Note: the PDK is modified. The flow below ran on ASAP7 with modified .lib files, in which the cells' delays, pin capacitances and power were randomly rescaled. The results are therefore not those of the original ASAP7. The other PDK files (.lef, .gds, wire RC) are unchanged.

==> config.mk <==
export PLATFORM = asap7
export DESIGN_NAME = bs_window_buffer
export DESIGN_NICKNAME = d
export VERILOG_FILES = /design/src/rtl/bs_pkg.sv /design/src/rtl/bs_lshift48.sv /design/src/rtl/bs_window_buffer.sv
export SDC_FILE = /design/constraint.sdc
export NUM_CORES = 1
export LEC_CHECK = 0
export ABC_AREA = 1
export BUFFER_PORTS_ARGS = -buffer_cell BUFx2_ASAP7_75t_R
export CORE_AREA = 1 1 21.2 17.4
export CORNER = TC
export CTS_CLUSTER_DIAMETER = 40
export DETAILED_ROUTE_END_ITERATION = 16
export DIE_AREA = 0 0 22.2 18.4
export PLACE_DENSITY = 0.66
export SLEW_MARGIN = 20
export SYNTH_ARGS = -nofsm -noshare
export SYNTH_HDL_FRONTEND = slang
export SYNTH_SLANG_ARGS = --single-unit
export TC_NLDM_LIB_FILES = /design/modified/asap7sc7p5t_AO_RVT_TT_nldm_211120.lib /design/modified/asap7sc7p5t_INVBUF_RVT_TT_nldm_220122.lib /design/modified/asap7sc7p5t_OA_RVT_TT_nldm_211120.lib /design/modified/asap7sc7p5t_SIMPLE_RVT_TT_nldm_211120.lib /design/modified/asap7sc7p5t_SEQ_RVT_TT_nldm_220123.lib
export TNS_END_PERCENT = 30
==> constraint.sdc <==
# times in ps, capacitances in fF
create_clock -name wb_clk_i -period 920 [get_ports wb_clk_i]
set_input_delay 92 -clock wb_clk_i [delete_from_list [all_inputs] [get_ports wb_clk_i]]
set_output_delay 92 -clock wb_clk_i [all_outputs]
set_load 0.5 [all_outputs]
==> src/rtl/bs_pkg.sv <==
// Shared widths, limits and error-cause encoding for the bitstream window buffer.
package bs_pkg;

    localparam int WORD_W  = 16;
    localparam int BUF_W   = 48;
    localparam int LVL_W   = 6;
    localparam int MAX_ADV = 16;
    localparam int SHAMT_W = 5;

    typedef enum logic [2:0] {
        ERR_NONE,
        ADV_EMPTY,
        ADV_RANGE,
        ALIGN_SHORT,
        ADV_ALIGN_COLLIDE
    } err_cause_e;

    // Bits still to skip before the stream reaches the next byte boundary.
    function automatic logic [2:0] align_skip(input logic [2:0] pos_lsb);
        return 3'd0 - pos_lsb;
    endfunction

endpackage

==> src/rtl/bs_lshift48.sv <==
// Combinational logarithmic left shifter for the bit buffer; shift amount 0..16.
module bs_lshift48
    import bs_pkg::*;
#(
    parameter int WIDTH = BUF_W
) (
    input  logic [WIDTH-1:0]   data_i,
    input  logic [SHAMT_W-1:0] shamt_i,
    output logic [WIDTH-1:0]   data_o
);

    logic [WIDTH-1:0] stage;

    always_comb begin
        // NOTE: every always_comb output gets a default first so no path can infer a latch.
        stage = data_i;
        for (int s = 0; s < SHAMT_W; s++) begin
            if (shamt_i[s]) begin
                stage = stage << (1 << s);
            end
        end
        data_o = stage;
    end

endmodule

==> src/rtl/bs_window_buffer.sv <==
// Bitstream window buffer: accepts 16-bit words, exposes the next 16 unconsumed
// bits MSB-aligned, and consumes 1..16 bits or skips to a byte boundary on request.
module bs_window_buffer #(
    parameter int WORD_W = bs_pkg::WORD_W,
    parameter int BUF_W  = bs_pkg::BUF_W
) (
    input  logic                     wb_clk_i,
    input  logic                     wb_rst_i,
    input  logic [WORD_W-1:0]        in_data,
    input  logic                     in_valid,
    output logic                     in_ready,
    output logic [WORD_W-1:0]        win_data,
    output logic                     win_valid,
    input  logic                     adv_valid,
    input  logic [4:0]               adv_len,
    input  logic                     align_req,
    output logic [bs_pkg::LVL_W-1:0] bit_level,
    output logic [31:0]              bit_pos,
    output logic                     err
);

    import bs_pkg::*;

    logic [BUF_W-1:0]   buf_q, buf_d;
    logic [BUF_W-1:0]   shifted;
    logic [BUF_W-1:0]   push_word;
    logic [LVL_W-1:0]   level_q, level_d, level_rem;
    logic [31:0]        pos_q, pos_d;
    logic               err_q, err_d;
    logic               push;
    logic [SHAMT_W-1:0] shamt;
    logic [2:0]         align_k;
    err_cause_e         cause;

    assign in_ready  = (level_q <= LVL_W'(BUF_W - WORD_W));
    assign win_valid = (level_q >= LVL_W'(WORD_W));
    assign push      = in_valid && in_ready;
    assign align_k   = align_skip(pos_q[2:0]);

    // Decide how many bits leave the buffer this cycle and whether the request was illegal.
    always_comb begin
        shamt = '0;
        cause = ERR_NONE;
        if (adv_valid) begin
            if (align_req) begin
                cause = ADV_ALIGN_COLLIDE;
            end
            if (adv_len != 5'd0) begin
                if (adv_len > 5'(MAX_ADV)) begin
                    cause = ADV_RANGE;
                end else if (!win_valid) begin
                    cause = ADV_EMPTY;
                end else begin
                    shamt = adv_len;
                end
            end
        end else if (align_req && (align_k != 3'd0)) begin
            if (level_q >= LVL_W'(align_k)) begin
                shamt = SHAMT_W'(align_k);
            end else begin
                cause = ALIGN_SHORT;
            end
        end
    end

    bs_lshift48 #(
        .WIDTH(BUF_W)
    ) u_shift (
        .data_i (buf_q),
        .shamt_i(shamt),
        .data_o (shifted)
    );

    // Bits past the level stay zero, so a new word can simply be OR-ed in after the remainder.
    always_comb begin
        level_rem = level_q - LVL_W'(shamt);
        push_word = '0;
        if (push) begin
            push_word = {in_data, {(BUF_W - WORD_W){1'b0}}} >> level_rem;
        end
        buf_d   = shifted | push_word;
        level_d = level_rem + (push ? LVL_W'(WORD_W) : '0);
        pos_d   = pos_q + 32'(shamt);
        err_d   = err_q || (cause != ERR_NONE);
    end

    always_ff @(posedge wb_clk_i) begin
        // NOTE: sequential state is updated only with non-blocking assignments.
        if (wb_rst_i) begin
            buf_q   <= '0;
            level_q <= '0;
            pos_q   <= '0;
            err_q   <= 1'b0;
        end else begin
            buf_q   <= buf_d;
            level_q <= level_d;
            pos_q   <= pos_d;
            err_q   <= err_d;
        end
    end

    assign win_data  = buf_q[BUF_W-1 -: WORD_W];
    assign bit_level = level_q;
    assign bit_pos   = pos_q;
    assign err       = err_q;

endmodule

==> asap7_excerpts/config.mk <==
# From asap7/config.mk (excerpt)
# A value set with ?= is a default, which the design's own settings replace.
export DONT_USE_CELLS          = *x1p*_ASAP7* *xp*_ASAP7*
export DONT_USE_CELLS          += SDF* ICG*
export PLACE_DENSITY ?= 0.60
export MIN_ROUTING_LAYER       ?= M2
export MIN_CLK_ROUTING_LAYER   ?= M4
export MAX_ROUTING_LAYER       ?= M7
==> asap7_excerpts/tech.lef <==
# From asap7/lef/asap7_tech_1x_201209.lef (excerpt)
LAYER M1
  TYPE ROUTING ;
  DIRECTION VERTICAL ;
  PITCH 0.036 ;
  WIDTH 0.018 ;
END M1
LAYER M2
  TYPE ROUTING ;
  DIRECTION HORIZONTAL ;
  WIDTH 0.018 ;
  PITCH 0.045 0.036 ;
END M2
LAYER M3
  TYPE ROUTING ;
  DIRECTION VERTICAL ;
  PITCH 0.036 ;
  WIDTH 0.018 ;
END M3
LAYER M4
  TYPE ROUTING ;
  DIRECTION HORIZONTAL ;
  PITCH 0.048 ;
  WIDTH 0.024 ;
END M4
LAYER M5
  TYPE ROUTING ;
  DIRECTION VERTICAL ;
  PITCH 0.048 ;
  WIDTH 0.024 ;
END M5
LAYER M6
  TYPE ROUTING ;
  DIRECTION HORIZONTAL ;
  PITCH 0.064 ;
  WIDTH 0.032 ;
END M6
LAYER M7
  TYPE ROUTING ;
  DIRECTION VERTICAL ;
  PITCH 0.064 ;
  WIDTH 0.032 ;
  TYPE ROUTING ;
  DIRECTION VERTICAL ;
END M7
# From asap7/lef/asap7sc7p5t_28_R_1x_220121a.lef (excerpt)
SITE asap7sc7p5t
  CLASS CORE ;
  SIZE 0.054 BY 0.270 ;
END asap7sc7p5t
==> asap7_excerpts/setRC.tcl <==
# From asap7/setRC.tcl (excerpt)
# kohm/um and fF/um, for estimates until the routed wires are extracted.
set_layer_rc -layer M2 -resistance 4.62311E-02 -capacitance 1.84542E-01
set_layer_rc -layer M3 -resistance 3.63251E-02 -capacitance 1.53955E-01
set_layer_rc -layer M4 -resistance 2.03083E-02 -capacitance 1.89434E-01
set_layer_rc -layer M5 -resistance 1.93005E-02 -capacitance 1.71593E-01
set_layer_rc -layer M6 -resistance 1.18619E-02 -capacitance 1.76146E-01
set_layer_rc -layer M7 -resistance 1.25311E-02 -capacitance 1.47030E-01
set_wire_rc -signal -resistance 3.23151E-02 -capacitance 1.73323E-01
set_wire_rc -clock -resistance 5.13971E-02 -capacitance 1.44549E-01
==> asap7_excerpts/modified/cells.lib <==
/* modified .lib (not the original values) */
/* Excerpt of the modified library that the flow read. Cells: for some kinds of gate, the type with
   the most instances after synthesis (run 1). Some cells of the worst setup path after layout (run
   1) are included. Some of that path's arcs have their delay table, with only the index points near
   the path's slews and loads. Of an arc's conditions, only those that set its delay on the path are
   kept. The other tables are samples, cut to their first index points. All files have the units and
   conditions of the first. Other cells, attributes and tables are omitted. */
/* /design/modified/asap7sc7p5t_AO_RVT_TT_nldm_211120.lib (modified) */
library (asap7sc7p5t_AO_RVT_TT_nldm_211120) {
  delay_model : table_lookup;
  capacitive_load_unit (1,ff);
  leakage_power_unit : "1pW";
  time_unit : "1ps";
  voltage_unit : "1V";
  nom_voltage : 0.7;
  lu_table_template (delay_template_7x7_x1) {
    variable_1 : input_net_transition;
    variable_2 : total_output_net_capacitance;
  }
  power_lut_template (power_template_7x7_x1) {
    variable_1 : input_transition_time;
    variable_2 : total_output_net_capacitance;
  }
  cell (AO21x1_ASAP7_75t_R) {
    area : 0.08748;
    leakage_power () {
      value : 143.173;
    }
    pin (Y) {
      direction : output;
      function : "(A1 * A2) + (B)";
      timing () {
        related_pin : "B";
        timing_sense : positive_unate;
        timing_type : combinational;
        when : "(!A1 * A2)";
        cell_rise (delay_template_7x7_x1) {
          index_1 ("10, 20, 40");
          index_2 ("1.44, 2.88");
          values ( \
            "21.5821, 28.3708", \
            "25.0364, 31.8389", \
            "29.9035, 36.7792" \
          );
        }
      }
      internal_power () {
        related_pin : "B";
        when : "(!A1 * !A2)";
        rise_power (power_template_7x7_x1) {
          index_1 ("5, 10");
          index_2 ("0.72, 1.44, 2.88");
          values ( \
            "0.19709, 0.204996, 0.211468", \
            "0.188978, 0.196437, 0.203147" \
          );
        }
      }
    }
    pin (A1) {
      direction : input;
      capacitance : 0.617188;
    }
    pin (A2) {
      direction : input;
      capacitance : 0.632722;
    }
    pin (B) {
      direction : input;
      capacitance : 0.633518;
    }
  }
}
/* /design/modified/asap7sc7p5t_INVBUF_RVT_TT_nldm_220122.lib (modified) */
library (asap7sc7p5t_INVBUF_RVT_TT_nldm_211120) {
  lu_table_template (delay_template_7x7_x1) {
    variable_1 : input_net_transition;
    variable_2 : total_output_net_capacitance;
  }
  cell (BUFx2_ASAP7_75t_R) {
    area : 0.0729;
    leakage_power () {
      value : 173.261;
    }
    pin (Y) {
      direction : output;
      function : "A";
    }
    pin (A) {
      direction : input;
      capacitance : 0.598392;
    }
  }
  cell (BUFx3_ASAP7_75t_R) {
    area : 0.08748;
    pin (Y) {
      direction : output;
      function : "A";
      timing () {
        related_pin : "A";
        timing_sense : positive_unate;
        timing_type : combinational;
        cell_fall (delay_template_7x7_x1) {
          index_1 ("20, 40, 80, 160, 320");
          index_2 ("1.44, 2.88, 5.76, 11.52, 23.04");
          values ( \
            "40.5214, 44.595, 51.47, 63.436, 86.7777", \
            "51.9406, 56.226, 63.3289, 75.6522, 98.7738", \
            "67.7157, 72.326, 79.8433, 92.5881, 115.937", \
            "89.2827, 94.5282, 102.669, 115.906, 139.621", \
            "118.487, 124.547, 133.742, 148.244, 172.379" \
          );
        }
      }
    }
    pin (A) {
      direction : input;
      capacitance : 0.705141;
    }
  }
  cell (INVx1_ASAP7_75t_R) {
    area : 0.04374;
    leakage_power () {
      value : 46.5545;
    }
    pin (Y) {
      direction : output;
      function : "!A";
      timing () {
        related_pin : "A";
        timing_sense : negative_unate;
        timing_type : combinational;
        cell_rise (delay_template_7x7_x1) {
          index_1 ("5, 10, 20");
          index_2 ("0.72, 1.44, 2.88");
          values ( \
            "11.3277, 16.1396, 25.5438", \
            "14.267, 19.0501, 28.3932", \
            "19.0128, 25.0405, 34.7099" \
          );
        }
      }
    }
    pin (A) {
      direction : input;
      capacitance : 0.626127;
    }
  }
}
/* /design/modified/asap7sc7p5t_OA_RVT_TT_nldm_211120.lib (modified) */
library (asap7sc7p5t_OA_RVT_TT_nldm_211120) {
  lu_table_template (delay_template_7x7_x1) {
    variable_1 : input_net_transition;
    variable_2 : total_output_net_capacitance;
  }
  cell (OAI21x1_ASAP7_75t_R) {
    area : 0.11664;
    leakage_power () {
      value : 121.874;
    }
    pin (Y) {
      direction : output;
      function : "(!A1 * !A2) + (!B)";
      timing () {
        related_pin : "A1";
        timing_sense : negative_unate;
        timing_type : combinational;
        cell_rise (delay_template_7x7_x1) {
          index_1 ("5, 10");
          index_2 ("0.72, 1.44");
          values ( \
            "21.0765, 26.8901", \
            "24.1711, 30.0431" \
          );
        }
      }
    }
    pin (A1) {
      direction : input;
      capacitance : 1.47949;
    }
    pin (A2) {
      direction : input;
      capacitance : 1.26682;
    }
    pin (B) {
      direction : input;
      capacitance : 1.66342;
    }
  }
}
/* /design/modified/asap7sc7p5t_SIMPLE_RVT_TT_nldm_211120.lib (modified) */
library (asap7sc7p5t_SIMPLE_RVT_TT_nldm_211120) {
  lu_table_template (delay_template_7x7_x1) {
    variable_1 : input_net_transition;
    variable_2 : total_output_net_capacitance;
  }
  power_lut_template (power_template_7x7_x1) {
    variable_1 : input_transition_time;
    variable_2 : total_output_net_capacitance;
  }
  cell (AND2x2_ASAP7_75t_R) {
    area : 0.08748;
    leakage_power () {
      value : 257.632;
    }
    pin (Y) {
      direction : output;
      function : "(A * B)";
    }
    pin (A) {
      direction : input;
      capacitance : 0.589658;
    }
    pin (B) {
      direction : input;
      capacitance : 0.642113;
    }
  }
  cell (AND3x1_ASAP7_75t_R) {
    area : 0.08748;
    pin (Y) {
      direction : output;
      function : "(A * B * C)";
      timing () {
        related_pin : "B";
        timing_sense : positive_unate;
        timing_type : combinational;
        cell_rise (delay_template_7x7_x1) {
          index_1 ("20, 40");
          index_2 ("1.44, 2.88");
          values ( \
            "47.225, 57.3413", \
            "53.5384, 63.8089" \
          );
        }
      }
    }
    pin (A) {
      direction : input;
      capacitance : 0.719501;
    }
    pin (B) {
      direction : input;
      capacitance : 0.674678;
    }
    pin (C) {
      direction : input;
      capacitance : 0.673794;
    }
  }
  cell (FAx1_ASAP7_75t_R) {
    area : 0.20412;
    leakage_power () {
      value : 290.699;
    }
    pin (CON) {
      direction : output;
      function : "(!A * !B) + (!A * !CI) + (!B * !CI)";
      timing () {
        related_pin : "A";
        timing_sense : negative_unate;
        timing_type : combinational;
        cell_rise (delay_template_7x7_x1) {
          index_1 ("5, 10");
          index_2 ("0.72, 1.44");
          values ( \
            "30.8926, 39.9548", \
            "33.4658, 42.6145" \
          );
        }
      }
    }
    pin (SN) {
      direction : output;
      function : "(A * B * !CI) + (A * !B * CI) + (!A * B * CI) + (!A * !B * !CI)";
    }
    pin (A) {
      direction : input;
      capacitance : 2.11927;
    }
    pin (B) {
      direction : input;
      capacitance : 2.31618;
    }
    pin (CI) {
      direction : input;
      capacitance : 1.73357;
    }
  }
  cell (NAND2x1_ASAP7_75t_R) {
    area : 0.08748;
    leakage_power () {
      value : 80.2872;
    }
    pin (Y) {
      direction : output;
      function : "(!A) + (!B)";
      internal_power () {
        related_pin : "B";
        rise_power (power_template_7x7_x1) {
          index_1 ("5, 10");
          index_2 ("0.72, 1.44, 2.88");
          values ( \
            "0.248186, 0.258058, 0.266054", \
            "0.238422, 0.246157, 0.255104" \
          );
        }
      }
    }
    pin (A) {
      direction : input;
      capacitance : 0.881263;
    }
    pin (B) {
      direction : input;
      capacitance : 0.881395;
    }
  }
  cell (NAND2x2_ASAP7_75t_R) {
    area : 0.1458;
    pin (Y) {
      direction : output;
      function : "(!A) + (!B)";
      timing () {
        related_pin : "B";
        timing_sense : negative_unate;
        timing_type : combinational;
        cell_rise (delay_template_7x7_x1) {
          index_1 ("20, 40");
          index_2 ("1.44, 2.88, 5.76, 11.52");
          values ( \
            "17.3515, 21.8259, 29.4138, 44.309", \
            "23.201, 29.2139, 38.8059, 54.1952" \
          );
        }
      }
    }
    pin (A) {
      direction : input;
      capacitance : 1.71062;
    }
    pin (B) {
      direction : input;
      capacitance : 1.81517;
    }
  }
  cell (NOR2x1_ASAP7_75t_R) {
    area : 0.08748;
    leakage_power () {
      value : 66.4709;
    }
    pin (Y) {
      direction : output;
      function : "(!A * !B)";
      timing () {
        related_pin : "B";
        timing_sense : negative_unate;
        timing_type : combinational;
        cell_fall (delay_template_7x7_x1) {
          index_1 ("40, 80, 160");
          index_2 ("0.72, 1.44");
          values ( \
            "18.6395, 23.8808", \
            "24.6298, 31.6718", \
            "32.9097, 42.5187" \
          );
        }
      }
    }
    pin (A) {
      direction : input;
      capacitance : 1.36185;
    }
    pin (B) {
      direction : input;
      capacitance : 1.38336;
    }
  }
  cell (OR3x1_ASAP7_75t_R) {
    area : 0.08748;
    leakage_power () {
      value : 81.9928;
    }
    pin (Y) {
      direction : output;
      function : "(A) + (B) + (C)";
      timing () {
        related_pin : "A";
        timing_sense : positive_unate;
        timing_type : combinational;
        cell_rise (delay_template_7x7_x1) {
          index_1 ("5, 10, 20");
          index_2 ("0.72, 1.44, 2.88");
          values ( \
            "14.5021, 17.8378, 24.177", \
            "16.3286, 19.658, 26.0072", \
            "19.4624, 22.7999, 29.156" \
          );
        }
      }
    }
    pin (A) {
      direction : input;
      capacitance : 0.632915;
    }
    pin (B) {
      direction : input;
      capacitance : 0.591776;
    }
    pin (C) {
      direction : input;
      capacitance : 0.592082;
    }
  }
  cell (XOR2x2_ASAP7_75t_R) {
    area : 0.16038;
    leakage_power () {
      value : 301.512;
    }
    pin (Y) {
      direction : output;
      function : "(A * !B) + (!A * B)";
      timing () {
        related_pin : "A";
        timing_sense : positive_unate;
        timing_type : combinational;
        when : "!B";
        cell_rise (delay_template_7x7_x1) {
          index_1 ("5, 10, 20");
          index_2 ("1.44, 2.88, 5.76");
          values ( \
            "28.6687, 33.5308, 41.8636", \
            "30.17, 35.0287, 43.3614", \
            "32.9537, 37.7898, 46.0934" \
          );
        }
      }
    }
    pin (A) {
      direction : input;
      capacitance : 0.985296;
    }
    pin (B) {
      direction : input;
      capacitance : 1.04007;
    }
  }
}
/* /design/modified/asap7sc7p5t_SEQ_RVT_TT_nldm_220123.lib (modified) */
library (asap7sc7p5t_SEQ_RVT_TT_nldm_220123) {
  lu_table_template (delay_template_7x7) {
    variable_1 : input_net_transition;
    variable_2 : total_output_net_capacitance;
  }
  power_lut_template (passive_power_template_7x1) {
    variable_1 : input_transition_time;
  }
  cell (DFFHQNx1_ASAP7_75t_R) {
    area : 0.2916;
    leakage_power () {
      value : 367.579;
    }
    pin (QN) {
      direction : output;
      function : "IQN";
      timing () {
        related_pin : "CLK";
        timing_sense : non_unate;
        timing_type : rising_edge;
        cell_fall (delay_template_7x7) {
          index_1 ("40, 80");
          index_2 ("2.88, 5.76, 11.52");
          values ( \
            "112.027, 132.043, 165.287", \
            "124.49, 144.518, 177.749" \
          );
        }
      }
    }
    pin (CLK) {
      direction : input;
      capacitance : 0.422515;
      internal_power () {
        when : "(!D * !QN)";
        fall_power (passive_power_template_7x1) {
          index_1 ("5, 10, 20");
          values ( \
            "0.665651, 0.66167, 0.654827" \
          );
        }
      }
    }
    pin (D) {
      direction : input;
      capacitance : 0.497352;
    }
    ff (IQN,IQNN) {
      clocked_on : "CLK";
      next_state : "!D";
    }
  }
}
# results with the modified .lib
Yosys cells after proc, flatten, opt, wreduce, memory -nomap -nowiden --
Cells that the tools add are included.
Storage, ports and cells: register bits 87, input bits 26, output and inout port bits 57, logic and storage cells 40
Operators by class: add/subtract/negate cells 4, magnitude comparators 4, shift-type cells 1, mux-type cells 20, bitwise gates (word level) 1, reduce and logical (&&, ||, !) cells 6
Operators with widths (count):
- $mux 48 | 6
- $or 48x48->48 | 1
- $shr 48x6->48 | 1
- $add 32x5->32 | 1
- $mux 5 | 5
- $mux 3 | 7
- $add 6x5->6 | 1
- $ge 6x3->1 | 1
- $ge 6x5->1 const B | 1
- $le 6x6->1 const B | 1
- $reduce_bool 3->1 | 2
- $sub 6x5->6 | 1
- $gt 5x5->1 const B | 1
- $reduce_bool 5->1 | 1
- $mux 2 | 2
- $sub 1x3->3 const A | 1
- $logic_and 1x1->1 | 2
- $logic_or 1x1->1 | 1

Longest topological paths before layout --
Gate-level depths: netlist (run 1).
depth in word-level cells 11, depth in mapped cells 20

Modules after synthesis --
From an unflattened synthesis (run 1), not the netlist that was laid out.
Second synthesis, totals: cells, all modules 1420, area total of the unflattened synthesis 165.862 sq um
Modules (own cells, without submodules):
- bs_window_buffer | instances 1, cells each 856, area each 96.957 sq um, seq. area each 25.369 sq um
- bs_lshift48 | instances 1, cells each 564, area each 68.905 sq um, seq. area each 0.000 sq um

Worst setup path before layout (run 1) --
OpenSTA, ideal clock, no wires.
kind register to register, start point reg pos_q[0], in the netlist bit_pos[0], end point reg buf_q[37], setup time 28.9 ps, arrival 965.7 ps, required time 891.1 ps, path slack -74.6 ps, cell stages (with the launch flop) 20, path buffers 4, path through DFFHQNx1 -> BUFx6f -> AO21x1 -> NAND2x1 -> AOI21x1 -> NAND2x2 -> AOI21x1 -> INVx2 -> BUFx2 -> FAx1 -> BUFx2 -> INVx1 -> BUFx2 -> OR3x1 -> NAND2x1 -> AOI21x1 -> AOI21x1 -> INVx1 -> OR3x1 -> AOI21x1
Between the ends: longest elaborated chain between the ends 11
RTL lines:
- from (decl) | RTL line bs_window_buffer.sv:28 | logic [31:0] pos_q, pos_d;
- from (signal assigned) | RTL line bs_window_buffer.sv:97 | pos_q <= pos_d;
- $sub 1x3->3 (*) | RTL line bs_pkg.sv:20 | return 3'd0 - pos_lsb;
- $ge 6x3->1 / $reduce_bool 3->1 (equally long branches) | RTL line bs_window_buffer.sv:58, bs_window_buffer.sv:57
- $mux 3 / $logic_and 1x1->1 (equally long branches) | RTL line bs_window_buffer.sv:58, bs_window_buffer.sv:57
- $mux 3 (*) | RTL line bs_window_buffer.sv:57 | end else if (align_req && (align_k != 3'd0)) begin
- $mux 5 (*) | RTL line bs_window_buffer.sv:44 | if (adv_valid) begin
- parallel branches: the longest is 5 deep, another holds $sub 6x5->6
- $or 48x48->48 (*) | RTL line bs_window_buffer.sv:81 | buf_d = shifted | push_word;
- to (signal assigned) | RTL line bs_window_buffer.sv:95 | buf_q <= buf_d;
- to (decl) | RTL line bs_window_buffer.sv:24 | logic [BUF_W-1:0] buf_q, buf_d;
Mark *: on every way between the ends. A chain may end at the register's enable or synchronous reset.

Worst setup path in the final report (run 1) --
start point reg level_q[1], in the netlist bit_level[1], end point reg buf_q[33]
Between the ends: longest elaborated chain between the ends 11
RTL lines:
- from (decl) | RTL line bs_window_buffer.sv:27 | logic [LVL_W-1:0] level_q, level_d, level_rem;
- from (signal assigned) | RTL line bs_window_buffer.sv:96 | level_q <= level_d;
- parallel branches: the longest is 10 deep, another holds $ge 6x5->1
- $or 48x48->48 (*) | RTL line bs_window_buffer.sv:81
Marked as above.

The excerpt's cells in the synthesized netlist (run 1) --
Instances and area:
- AO21x1 | count 197, area of all instances 17.234 sq um
- NAND2x1 | count 178, area of all instances 15.571 sq um
- NOR2x1 | count 114, area of all instances 9.973 sq um
- INVx1 | count 113, area of all instances 4.943 sq um
- DFFHQNx1 | count 87, area of all instances 25.369 sq um
- BUFx2 | count 75, area of all instances 5.468 sq um
- OR3x1 | count 45, area of all instances 3.937 sq um
- AND2x2 | count 37, area of all instances 3.237 sq um
- AND3x1 | count 36, area of all instances 3.149 sq um
- XOR2x2 | count 14, area of all instances 2.245 sq um
- BUFx3 | count 9, area of all instances 0.787 sq um
- OAI21x1 | count 8, area of all instances 0.933 sq um
- FAx1 | count 3, area of all instances 0.612 sq um
- NAND2x2 | count 3, area of all instances 0.437 sq um
- other types (19) | count 393, area of all instances 50.724 sq um
- all cells | count 1312, area of all instances 144.619 sq um

Cell delays on the worst setup path of the routed design (run 1) --
Loads are pin plus wire capacitance. Wire resistance can move a delay away from a plain table lookup.
Start of the path: kind register to register, launch clock arrival 136.0 ps
Arcs:
- DFFHQNx1 | arc CLK->QN, edges rise->fall, wire delay to the input 0.0 ps, input transition 48.5 ps, load 4.64 fF, arc delay 126.7 ps
- NAND2x1 | arc B->Y, edges fall->rise, wire delay to the input 0.3 ps, input transition 77.9 ps, load 3.00 fF, arc delay 52.5 ps
- NOR2x1 | arc B->Y, edges rise->fall, wire delay to the input 0.2 ps, input transition 59.9 ps, load 1.28 fF, arc delay 26.4 ps
- AOI21x1 | arc B->Y, edges fall->rise, wire delay to the input 0.0 ps, input transition 37.2 ps, load 1.13 fF, arc delay 24.1 ps
- NAND2x1 | arc B->Y, edges rise->fall, wire delay to the input 0.1 ps, input transition 27.1 ps, load 2.88 fF, arc delay 25.2 ps
- NAND2x2 | arc B->Y, edges fall->rise, wire delay to the input 0.3 ps, input transition 32.7 ps, load 3.77 fF, arc delay 29.1 ps
- AOI21x1 | arc A2->Y, edges rise->fall, wire delay to the input 0.3 ps, input transition 38.5 ps, load 2.30 fF, arc delay 22.5 ps
- BUFx3 | arc A->Y, edges fall->fall, wire delay to the input 0.2 ps, input transition 32.4 ps, load 5.52 fF, arc delay 58.0 ps
- BUFx6f | arc A->Y, edges fall->fall, wire delay to the input 0.4 ps, input transition 32.9 ps, load 57.48 fF, arc delay 76.8 ps
- BUFx3 | arc A->Y, edges fall->fall, wire delay to the input 49.0 ps, input transition 207.3 ps, load 10.16 fF, arc delay 121.8 ps
- NOR2x1 | arc B->Y, edges fall->rise, wire delay to the input 0.4 ps, input transition 61.9 ps, load 0.68 fF, arc delay 21.6 ps
- AO21x1 | arc B->Y, edges rise->rise, wire delay to the input 0.1 ps, input transition 26.4 ps, load 2.67 fF, arc delay 32.1 ps
- NAND2x1 | arc B->Y, edges rise->fall, wire delay to the input 0.6 ps, input transition 35.9 ps, load 2.52 fF, arc delay 26.4 ps
- NAND3x1 | arc C->Y, edges fall->rise, wire delay to the input 0.3 ps, input transition 56.7 ps, load 1.54 fF, arc delay 45.6 ps
- AO21x1 | arc A2->Y, edges rise->rise, wire delay to the input 0.2 ps, input transition 68.4 ps, load 1.18 fF, arc delay 36.3 ps
- AND3x1 | arc B->Y, edges rise->rise, wire delay to the input 0.2 ps, input transition 20.3 ps, load 1.46 fF, arc delay 47.4 ps
- AOI21x1 | arc B->Y, edges rise->fall, wire delay to the input 0.2 ps, input transition 31.9 ps, load 1.93 fF, arc delay 20.3 ps
- AOI21x1 | arc A2->Y, edges fall->rise, wire delay to the input 0.5 ps, input transition 56.0 ps, load 0.99 fF, arc delay 24.6 ps
At the end point: arrival 1006.7 ps, required time 1031.9 ps, path slack 25.2 ps

# results with the modified .lib
==> results of run 1 <==
## final timing paths
path,start,endpoint,slack (ps),cells past startpoint
hold / removal,wb_rst_i,buf_q[5],14,2
setup reg to reg,bit_level[1],buf_q[33],25,17
setup / recovery,bit_level[1],buf_q[33],25,17
hold reg to reg,bit_pos[8],bit_pos[8],88,1
## worst max-delay path, cell delays in order (launching register included)
cell	delay [ps]
DFFHQNx1	127
NAND2x1	52
NOR2x1	26
AOI21x1	24
NAND2x1	25
NAND2x2	29
AOI21x1	23
BUFx3	58
BUFx6f	77
BUFx3	122
NOR2x1	22
AO21x1	32
NAND2x1	26
NAND3x1	46
AO21x1	36
AND3x1	47
AOI21x1	20
AOI21x1	25
## layer usage
layer	vias to the layer above	GRT usage (%)	routed length, microns
M1	4431	-	-
M2	6278	27.5	1500
M3	693	18.3	1550
M4	65	3.64	420
M5	4	1.37	51
M6	0	0	1
M7	-	0	0
## report_power, final
group / internal (mW) / total [mW] / switching, mW
registers: 0.184 / 0.207 / 0.0227
logic: 0.497 / 1.03 / 0.537
clock network: 0.0294 / 0.0695 / 0.0401
## synthesized netlist by cell type (14+ instances only)
cell	count
AO21x1	197
AOI21x1	182
NAND2x1	178
NAND3x1	120
NOR2x1	114
INVx1	113
DFFHQNx1	87
BUFx2	75
OR3x1	45
AND2x2	37
AND3x1	36
OR2x2	24
XOR2x2	14
## registers in the layout, summed over array words and instances (netlist names)
| signal | cells |
|---|---|
| buf_q | 48 |
| err | 1 |
| bit_level | 6 |
| bit_pos | 32 |
## cell type report
class	instances	area [sq um]
multi-input cells	1005	105
clock inverters	4	0.335
fillers	1757	175
repair buffers	116	9.78
inverters	120	5.51
well taps	120	3.50
clock buffers	12	1.34
flip-flops and latches	87	25.4
## logic make-up after synthesis
group	count (synthesis)
xor gates and xnor gates	17
adders and majority gates	3
and+or+nand+nor	581
AOI/OAI and AO/OA	404
buffers and inverters	220
DFF	87
==> metrics, run 1 <==
clock buffer depth 2; RSZ-0062 raised after global routing yes; Setup Skew 8.70 ps; crit path kind reg2reg; Startpoint Class flip-flop; main combinational cell family by area after synthesis simple AND/OR/NAND/NOR gates; Post-CTS Setup Bufs 0; root buffer cell BUFx4; TritonCTS Sinks 87; Max IR drop VDD 0.00271 V; Synth Register Bits 87; Syn Std Cell Area 145 sq um; CTS tree built; DPL Wire Length 2780 microns; xor/xnor cell area share of the yosys netlist 1.89%; share of post-route cells with drive strength above 1 17.5%; worst endpoint data arrival time 1007 ps; most frequent cells in the layout 197 x AO21x1, 182 x AOI21x1, 178 x NAND2x1, 120 x NAND3x1, 114 x NOR2x1; Die Span Y 18.4 microns; Non-Filler Instances 1464; # DRC 0; status finished, final reports clean; Clock H-tree levels 3; Inst Count DP 1448; Fmax 1120 MHz; Hold Vio Cnt, Final 0; P per Cell Area 8660 nW/um^2; leakage power 154 nW; Final period util 97.3%; Die ar. 408 sq um; GRT Total Usage 10.3%; Finished Core Util 46.4%; fin crit period 895 ps; Final TNS setup 0 ps; asr flop ratio synth 0%; Post-Synthesis Cells 1312; post-synth top area cell DFFHQNx1; largest net degree at the start of global routing 57; DRT iter0 DRCs 225; Via Count 11471; FP Rows 60; Cell variety after synth 33; Max-slew headroom 18.2%; I/O Buffers 82; dpl ws 51.6 ps; area share of the largest cell type after synthesis 17.5%; Initial Utilization 44.3%; Reg clk slew, reported paths 50 ps; Pins Over Slew Limit 0; worst hold slack 13.7 ps; PnR worst setup slack 25.2 ps; via/cell ratio 7.84; final setup vio count 0; Tot Pwr 1.31 mW; Worst Tran Pin Value 262 ps; Nets 1368; Worst EP required 1032 ps; CP max FO 48; MaxCap Viol Count 0; number of global-route vias before repair 9909; CP endpoint kind flip-flop; syn nets 1341; Syn Area/Cell 0.110 sq um; final antenna-violating net count 0; total gr overflow 0; Core Area 326 sq um; Area after DPL 150 sq um; routed wire length 3530 microns; area delta synth->final 4.63%; I/O pins 83; Post-CTS Hold Fix Bufs 0; WL per Instance 2.41 microns; worst hold-check path type in2reg; most common cell after layout, fill and taps aside AO21x1; total CTS buffers 9; Synth Warn # 1; first-pass GRT wire length 5350 microns; adder-cell share of the synthesized area 0.423%; post-cts resize count 0; First-pass DRT Iterations 3; later-pin clock latency in the skew report 137 ps; compound-cell area share of the yosys netlist 28.9%; post-synthesis simple-gate area fraction 41.7%; ant diodes 0; GPL Wtd Cong 0.606; Synth area leaders DFFHQNx1 18%, AOI21x1 15%, NAND3x1 13%, AO21x1 12%, NAND2x1 11%; final instance area 151 sq um; chip width 22.2 microns; ys flop type DFFHQNx1; Seq/Total Area, Yosys 17.5%
No activity file was read; power rests on OpenSTA's default activity.
==> inputs of run 2 (changes only) <==
==> constraint.sdc (replaced) <==
# times in ps, capacitances in fF
create_clock -name wb_clk_i -period 810 [get_ports wb_clk_i]
set_input_delay 81 -clock wb_clk_i [delete_from_list [all_inputs] [get_ports wb_clk_i]]
set_output_delay 81 -clock wb_clk_i [all_outputs]
set_load 0.5 [all_outputs]
# results with the modified .lib
==> metrics, run 2 (synthesized netlist as in run 1, its figures left out) <==
status finished, final reports clean; final antenna-violating net count 0; largest net degree at the start of global routing 55; Max-slew headroom 19.6%; chip width 22.2 microns; DPL Wire Length 2760 microns; Reg clk slew, reported paths 47 ps; most frequent cells in the layout 196 x AO21x1, 182 x AOI21x1, 176 x NAND2x1, 120 x NAND3x1, 114 x NOR2x1; CP endpoint kind flip-flop; Final TNS setup 0 ps; most common cell after layout, fill and taps aside AO21x1; RSZ-0062 raised after global routing yes; M4 WL 387 microns; Core Area 326 sq um; Die Span Y 18.4 microns; Non-Filler Instances 1498; P per Cell Area 9790 nW/um^2; Hold Vio Cnt, Final 0; I/O pins 83; MaxCap Viol Count 0; Worst EP required 919 ps; TritonCTS Sinks 87; CP max stage delay 126 ps; Area after DPL 152 sq um; share of post-route cells with drive strength above 1 20.2%; # fillers 1779; Die ar. 408 sq um; final setup vio count 0; CP max-delay cell DFFHQNx1; Final period util 98.2%; total CTS buffers 9; critical path's most frequent cell AOI21x1; DRT iter0 DRCs 216; Nets 1405; Fmax 1260 MHz; CP max FO 8; total gr overflow 0; fin crit period 796 ps; First-pass DRT Iterations 4; number of global-route vias before repair 10184; Startpoint Class flip-flop; worst endpoint data arrival time 905 ps; Setup Skew 8.41 ps; max FFs per register 48; worst hold-check path type in2reg; final instance area 155 sq um; FP Rows 60; Pins Over Slew Limit 0; area delta synth->final 7.43%; Largest delay share family, worst path simple AND/OR/NAND/NOR gates; ant diodes 0; critical path buffer and inverter count 3; clock buffer depth 2; Max IR drop VDD 0.00316 V; WL per Instance 2.33 microns; # DRC 0; crit path kind reg2reg; leakage power 164 nW; Worst Tran Pin Value 257 ps; worst hold slack 21.2 ps; worst reg2reg setup slack 14 ps; routed wire length 3490 microns; CTS tree built; via/cell ratio 7.65; GPL Wtd Cong 0.628; Initial Utilization 44.3%; GRT Total Usage 10.3%; DRT M2 WL 1430 microns; DR WL M3 1620 microns; Biggest register buf_q; Clock H-tree levels 3; first-pass GRT wire length 5350 microns; root buffer cell BUFx4; Via Count 11464; I/O Buffers 82; Inst Count DP 1475; cells along the critical path NAND3x1 > NAND3x1 > NAND2x1 > NAND2x2 > AOI21x1 > NOR2x1 > FAx1 > BUFx8 > BUFx12f > AO21x1 > AOI21x1 > NOR2x1 > AOI21x1 > INVx2 > OR3x1 > AOI21x1; later-pin clock latency in the skew report 134 ps
[run 2: cell types whose count changed in the layout (fill, tap and decap cells not counted), moves of 2 or more]
cell,before,now
BUFx3,21,48
BUFx6f,14,18
INVx1,109,105
INVx2,6,9
BUFx4f,0,2
INVx3,5,3
NAND2x1,178,176
NAND2x2,3,5
[run 2: cell type report]
cell class | instances | area, sq um | share of cell area [%]
well taps | 120 | 3.50 | 2.25
multi-input cells | 1005 | 106 | 68.0
flip-flops and latches | 87 | 25.4 | 16.3
clock inverters | 1 | 0.0729 | 0.0469
clock buffers | 12 | 1.34 | 0.863
inverters | 120 | 5.72 | 3.68
repair buffers | 153 | 13.7 | 8.80
[run 2: worst min-delay path, cell delays in order]
cell    delay, ps
BUFx2          32
AO21x1         26
OA21x2         48
[run 2: path summary, 6_finish.rpt]
path	startpoint	endpoint	cells past startpoint
max	bit_pos[1]	buf_q[38]	16
min	adv_valid	err	3
max reg2reg	bit_pos[1]	buf_q[38]	16
min reg2reg	bit_pos[8]	bit_pos[8]	1
[run 2: metrics by stage]
step	worst slack, ps	utilization [%]	total power, mW
floorplan	-31.9	-	1.30
global placement	-10.1	46.7	1.42
detailed placement	-14.6	46.7	1.42
CTS	1.19	47.3	1.50
global route	-21.5	47.6	1.57
finish	14.2	47.6	1.52
[run 2: what timing repair did]
| action | CTS | global route |
|---|---|---|
| gates cloned | 0 | 1 |
| setup buffers | 5 | 3 |
| resized for setup | 5 | 20 |
| pin swaps | 2 | 8 |
| setup endpoints to repair | 34 | 43 |
| hold endpoints to repair | 15 | 0 |
| hold buffers | 1 | 0 |
[run 2: per-layer routing]
layer / track usage, % / vias up / share of wire, %
M2: 26.3 / 6207 / 41
M6: 0 / 0 / 0
M4: 3.22 / 68 / 11
M1: - / 4503 / -
M3: 19.2 / 686 / 46
M7: 0 / - / 0
M5: 1.49 / 0 / 1.6
[run 2: where the power goes]
group | total (mW) | switching [mW] | leakage (nW) | internal [mW]
sequential | 0.234 | 0.0246 | 31.0 | 0.209
clock | 0.0725 | 0.0411 | 2.13 | 0.0314
combinational | 1.21 | 0.619 | 131 | 0.596
total | 1.52 | 0.685 | 164 | 0.836
==> inputs of run 3 (changes only) <==
--- a/config.mk
+++ b/config.mk
@@ -10,6 +10,7 @@
 export CORE_AREA = 1 1 21.2 17.4
 export CORNER = TC
 export CTS_CLUSTER_DIAMETER = 40
+export CTS_CLUSTER_SIZE = 28
 export DETAILED_ROUTE_END_ITERATION = 16
 export DIE_AREA = 0 0 22.2 18.4
 export PLACE_DENSITY = 0.66
==> constraint.sdc (replaced) <==
# times in ps, capacitances in fF
create_clock -name wb_clk_i -period 680 [get_ports wb_clk_i]
set_input_delay 68 -clock wb_clk_i [delete_from_list [all_inputs] [get_ports wb_clk_i]]
set_output_delay 68 -clock wb_clk_i [all_outputs]
set_load 0.5 [all_outputs]
# results with the modified .lib
==> metrics, run 3 (synthesized netlist as in run 1, its figures left out) <==
status complete, but fails checks; failing checks setup timing; cells along the critical path XOR2x2 > AOI21x1 > NAND2x2 > NAND2x2 > AOI21x1 > NOR2x1 > FAx1 > BUFx8 > BUFx6f > AOI21x1 > NOR2x1 > AOI21x1 > NAND2x1 > AOI21x1 > OAI21x1 > AOI21x1; largest net degree at the start of global routing 62; Hold Vio Cnt, Final 0; I/O Buffers 82; Fmax 1250 MHz; leakage power 175 nW; Finished Core Util 49.2%; first-pass GRT wire length 5550 microns; via/cell ratio 7.59; First-pass DRT Iterations 4; CP endpoint kind flip-flop; FP Rows 60; share of post-route cells with drive strength above 1 23.0%; CTS tree built; Final TNS setup -5647 ps; Tot Pwr 1.90 mW; Non-Filler Instances 1540; Area after DPL 157 sq um; TritonCTS Sinks 87; Biggest register buf_q; final instance area 160 sq um; later-pin clock latency in the skew report 138 ps; Die Span Y 18.4 microns; GRT Total Usage 10.6%; ant diodes 0; Max IR drop VDD 0.00356 V; worst endpoint data arrival time 916 ps; DRT iter0 DRCs 254; number of global-route vias before repair 10465; Worst Tran Pin Value 236 ps; critical path buffer and inverter count 2; total CTS buffers 9; DRT M2 WL 1520 microns; Nets 1444; Reg clk slew, reported paths 52 ps; dpl ws -114 ps; chip width 22.2 microns; I/O pins 83; Setup Skew 9.44 ps; GPL Wtd Cong 0.644; Inst Count DP 1515; P per Cell Area 11800 nW/um^2; Clock H-tree levels 3; Initial Utilization 44.3%; worst hold slack 17.6 ps; # DRC 0; final setup vio count 72; critical path's most frequent cell AOI21x1; RSZ-0062 raised after global routing yes; DPL Wire Length 2880 microns; Final period util 118%; routed wire length 3600 microns; most frequent cells in the layout 195 x AO21x1, 182 x AOI21x1, 174 x NAND2x1, 119 x NAND3x1, 114 x NOR2x1; Core Area 326 sq um; max FFs per register 48; MaxCap Viol Count 0; most common cell after layout, fill and taps aside AO21x1; Largest delay share family, worst path compound AO/OA/AOI/OAI gates; Die ar. 408 sq um; Max-slew headroom 26.1%; Worst EP required 793 ps; DR WL M3 1670 microns; PnR worst setup slack -123 ps; clock buffer depth 2; final antenna-violating net count 0; Via Count 11692; M4 WL 365 microns; CP max FO 6; worst hold-check path type in2reg; CP max-delay cell DFFHQNx2; total gr overflow 0; CP max stage delay 140 ps; root buffer cell BUFx4; Pins Over Slew Limit 0; area delta synth->final 10.9%; fin crit period 803 ps; crit path kind reg2reg; Startpoint Class flip-flop; WL per Instance 2.34 microns
-- run 3: cell types whose count changed in the layout (fill, tap and decap cells not counted), moves of 2 or more --
cell     before  now
BUFx3        48   78
NAND2x2       5    7
BUFx6f       18   27
AND3x4        0    3
NAND2x1     176  174
AND3x2        2    0
INVx5         0    2
BUFx4f        2    0
-- run 3: report_power, final --
part | leakage (nW) | switching, mW | internal, mW
clock network | 2.48 | 0.0570 | 0.0397
logic | 141 | 0.758 | 0.765
registers | 31.1 | 0.0291 | 0.249
-- run 3: timing repair --
item / CTS / global route
pin swaps: 33 / 27
resized for setup: 23 / 12
endpoints found under the hold margin: 28 / 0
cloned: 2 / 0
setup buffers: 4 / 1
endpoints found under the setup margin: 77 / 78
hold buffers: 2 / 0
-- run 3: final timing paths --
check	startpoint	endpoint	slack [ps]	cells after the start
max reg2reg	bit_pos[0]	buf_q[26]	-123	16
max	bit_pos[0]	buf_q[26]	-123	16
min	wb_rst_i	bit_pos[16]	18	3
min reg2reg	bit_pos[8]	bit_pos[8]	89	1
-- run 3: worst register-to-register path, delay by kind of cell, from the launching register on --
kind,cells,stage delay (ps)
flip-flops,1,140
AO/OA/AOI/OAI,7,192
buffers and inverters,2,150
XOR/XNOR,1,63
AND/OR/NAND/NOR,5,127
adder cells (fa/ha/maj),1,106
-- run 3: final cells by class --
class / instances / area (sq um)
Clock buffer: 11 / 1.27
Clock inverter: 5 / 0.467
Fill cell: 1777 / 166
Inverter: 120 / 5.72
Multi-Input combinational cell: 1005 / 106
Sequential cell: 87 / 25.4
Tap cell: 120 / 3.50
Timing Repair Buffer: 191 / 17.7
Timing Repair inverter: 1 / 0.102
-- run 3: layer usage --
layer	vias up	global-route usage [%]	share of wire [%]
M3	670	20.1	46
M2	6378	27.4	42
M6	0	0	0.028
M1	4582	-	-
M7	-	0	0
M5	2	1.28	1.3
M4	60	3.09	10
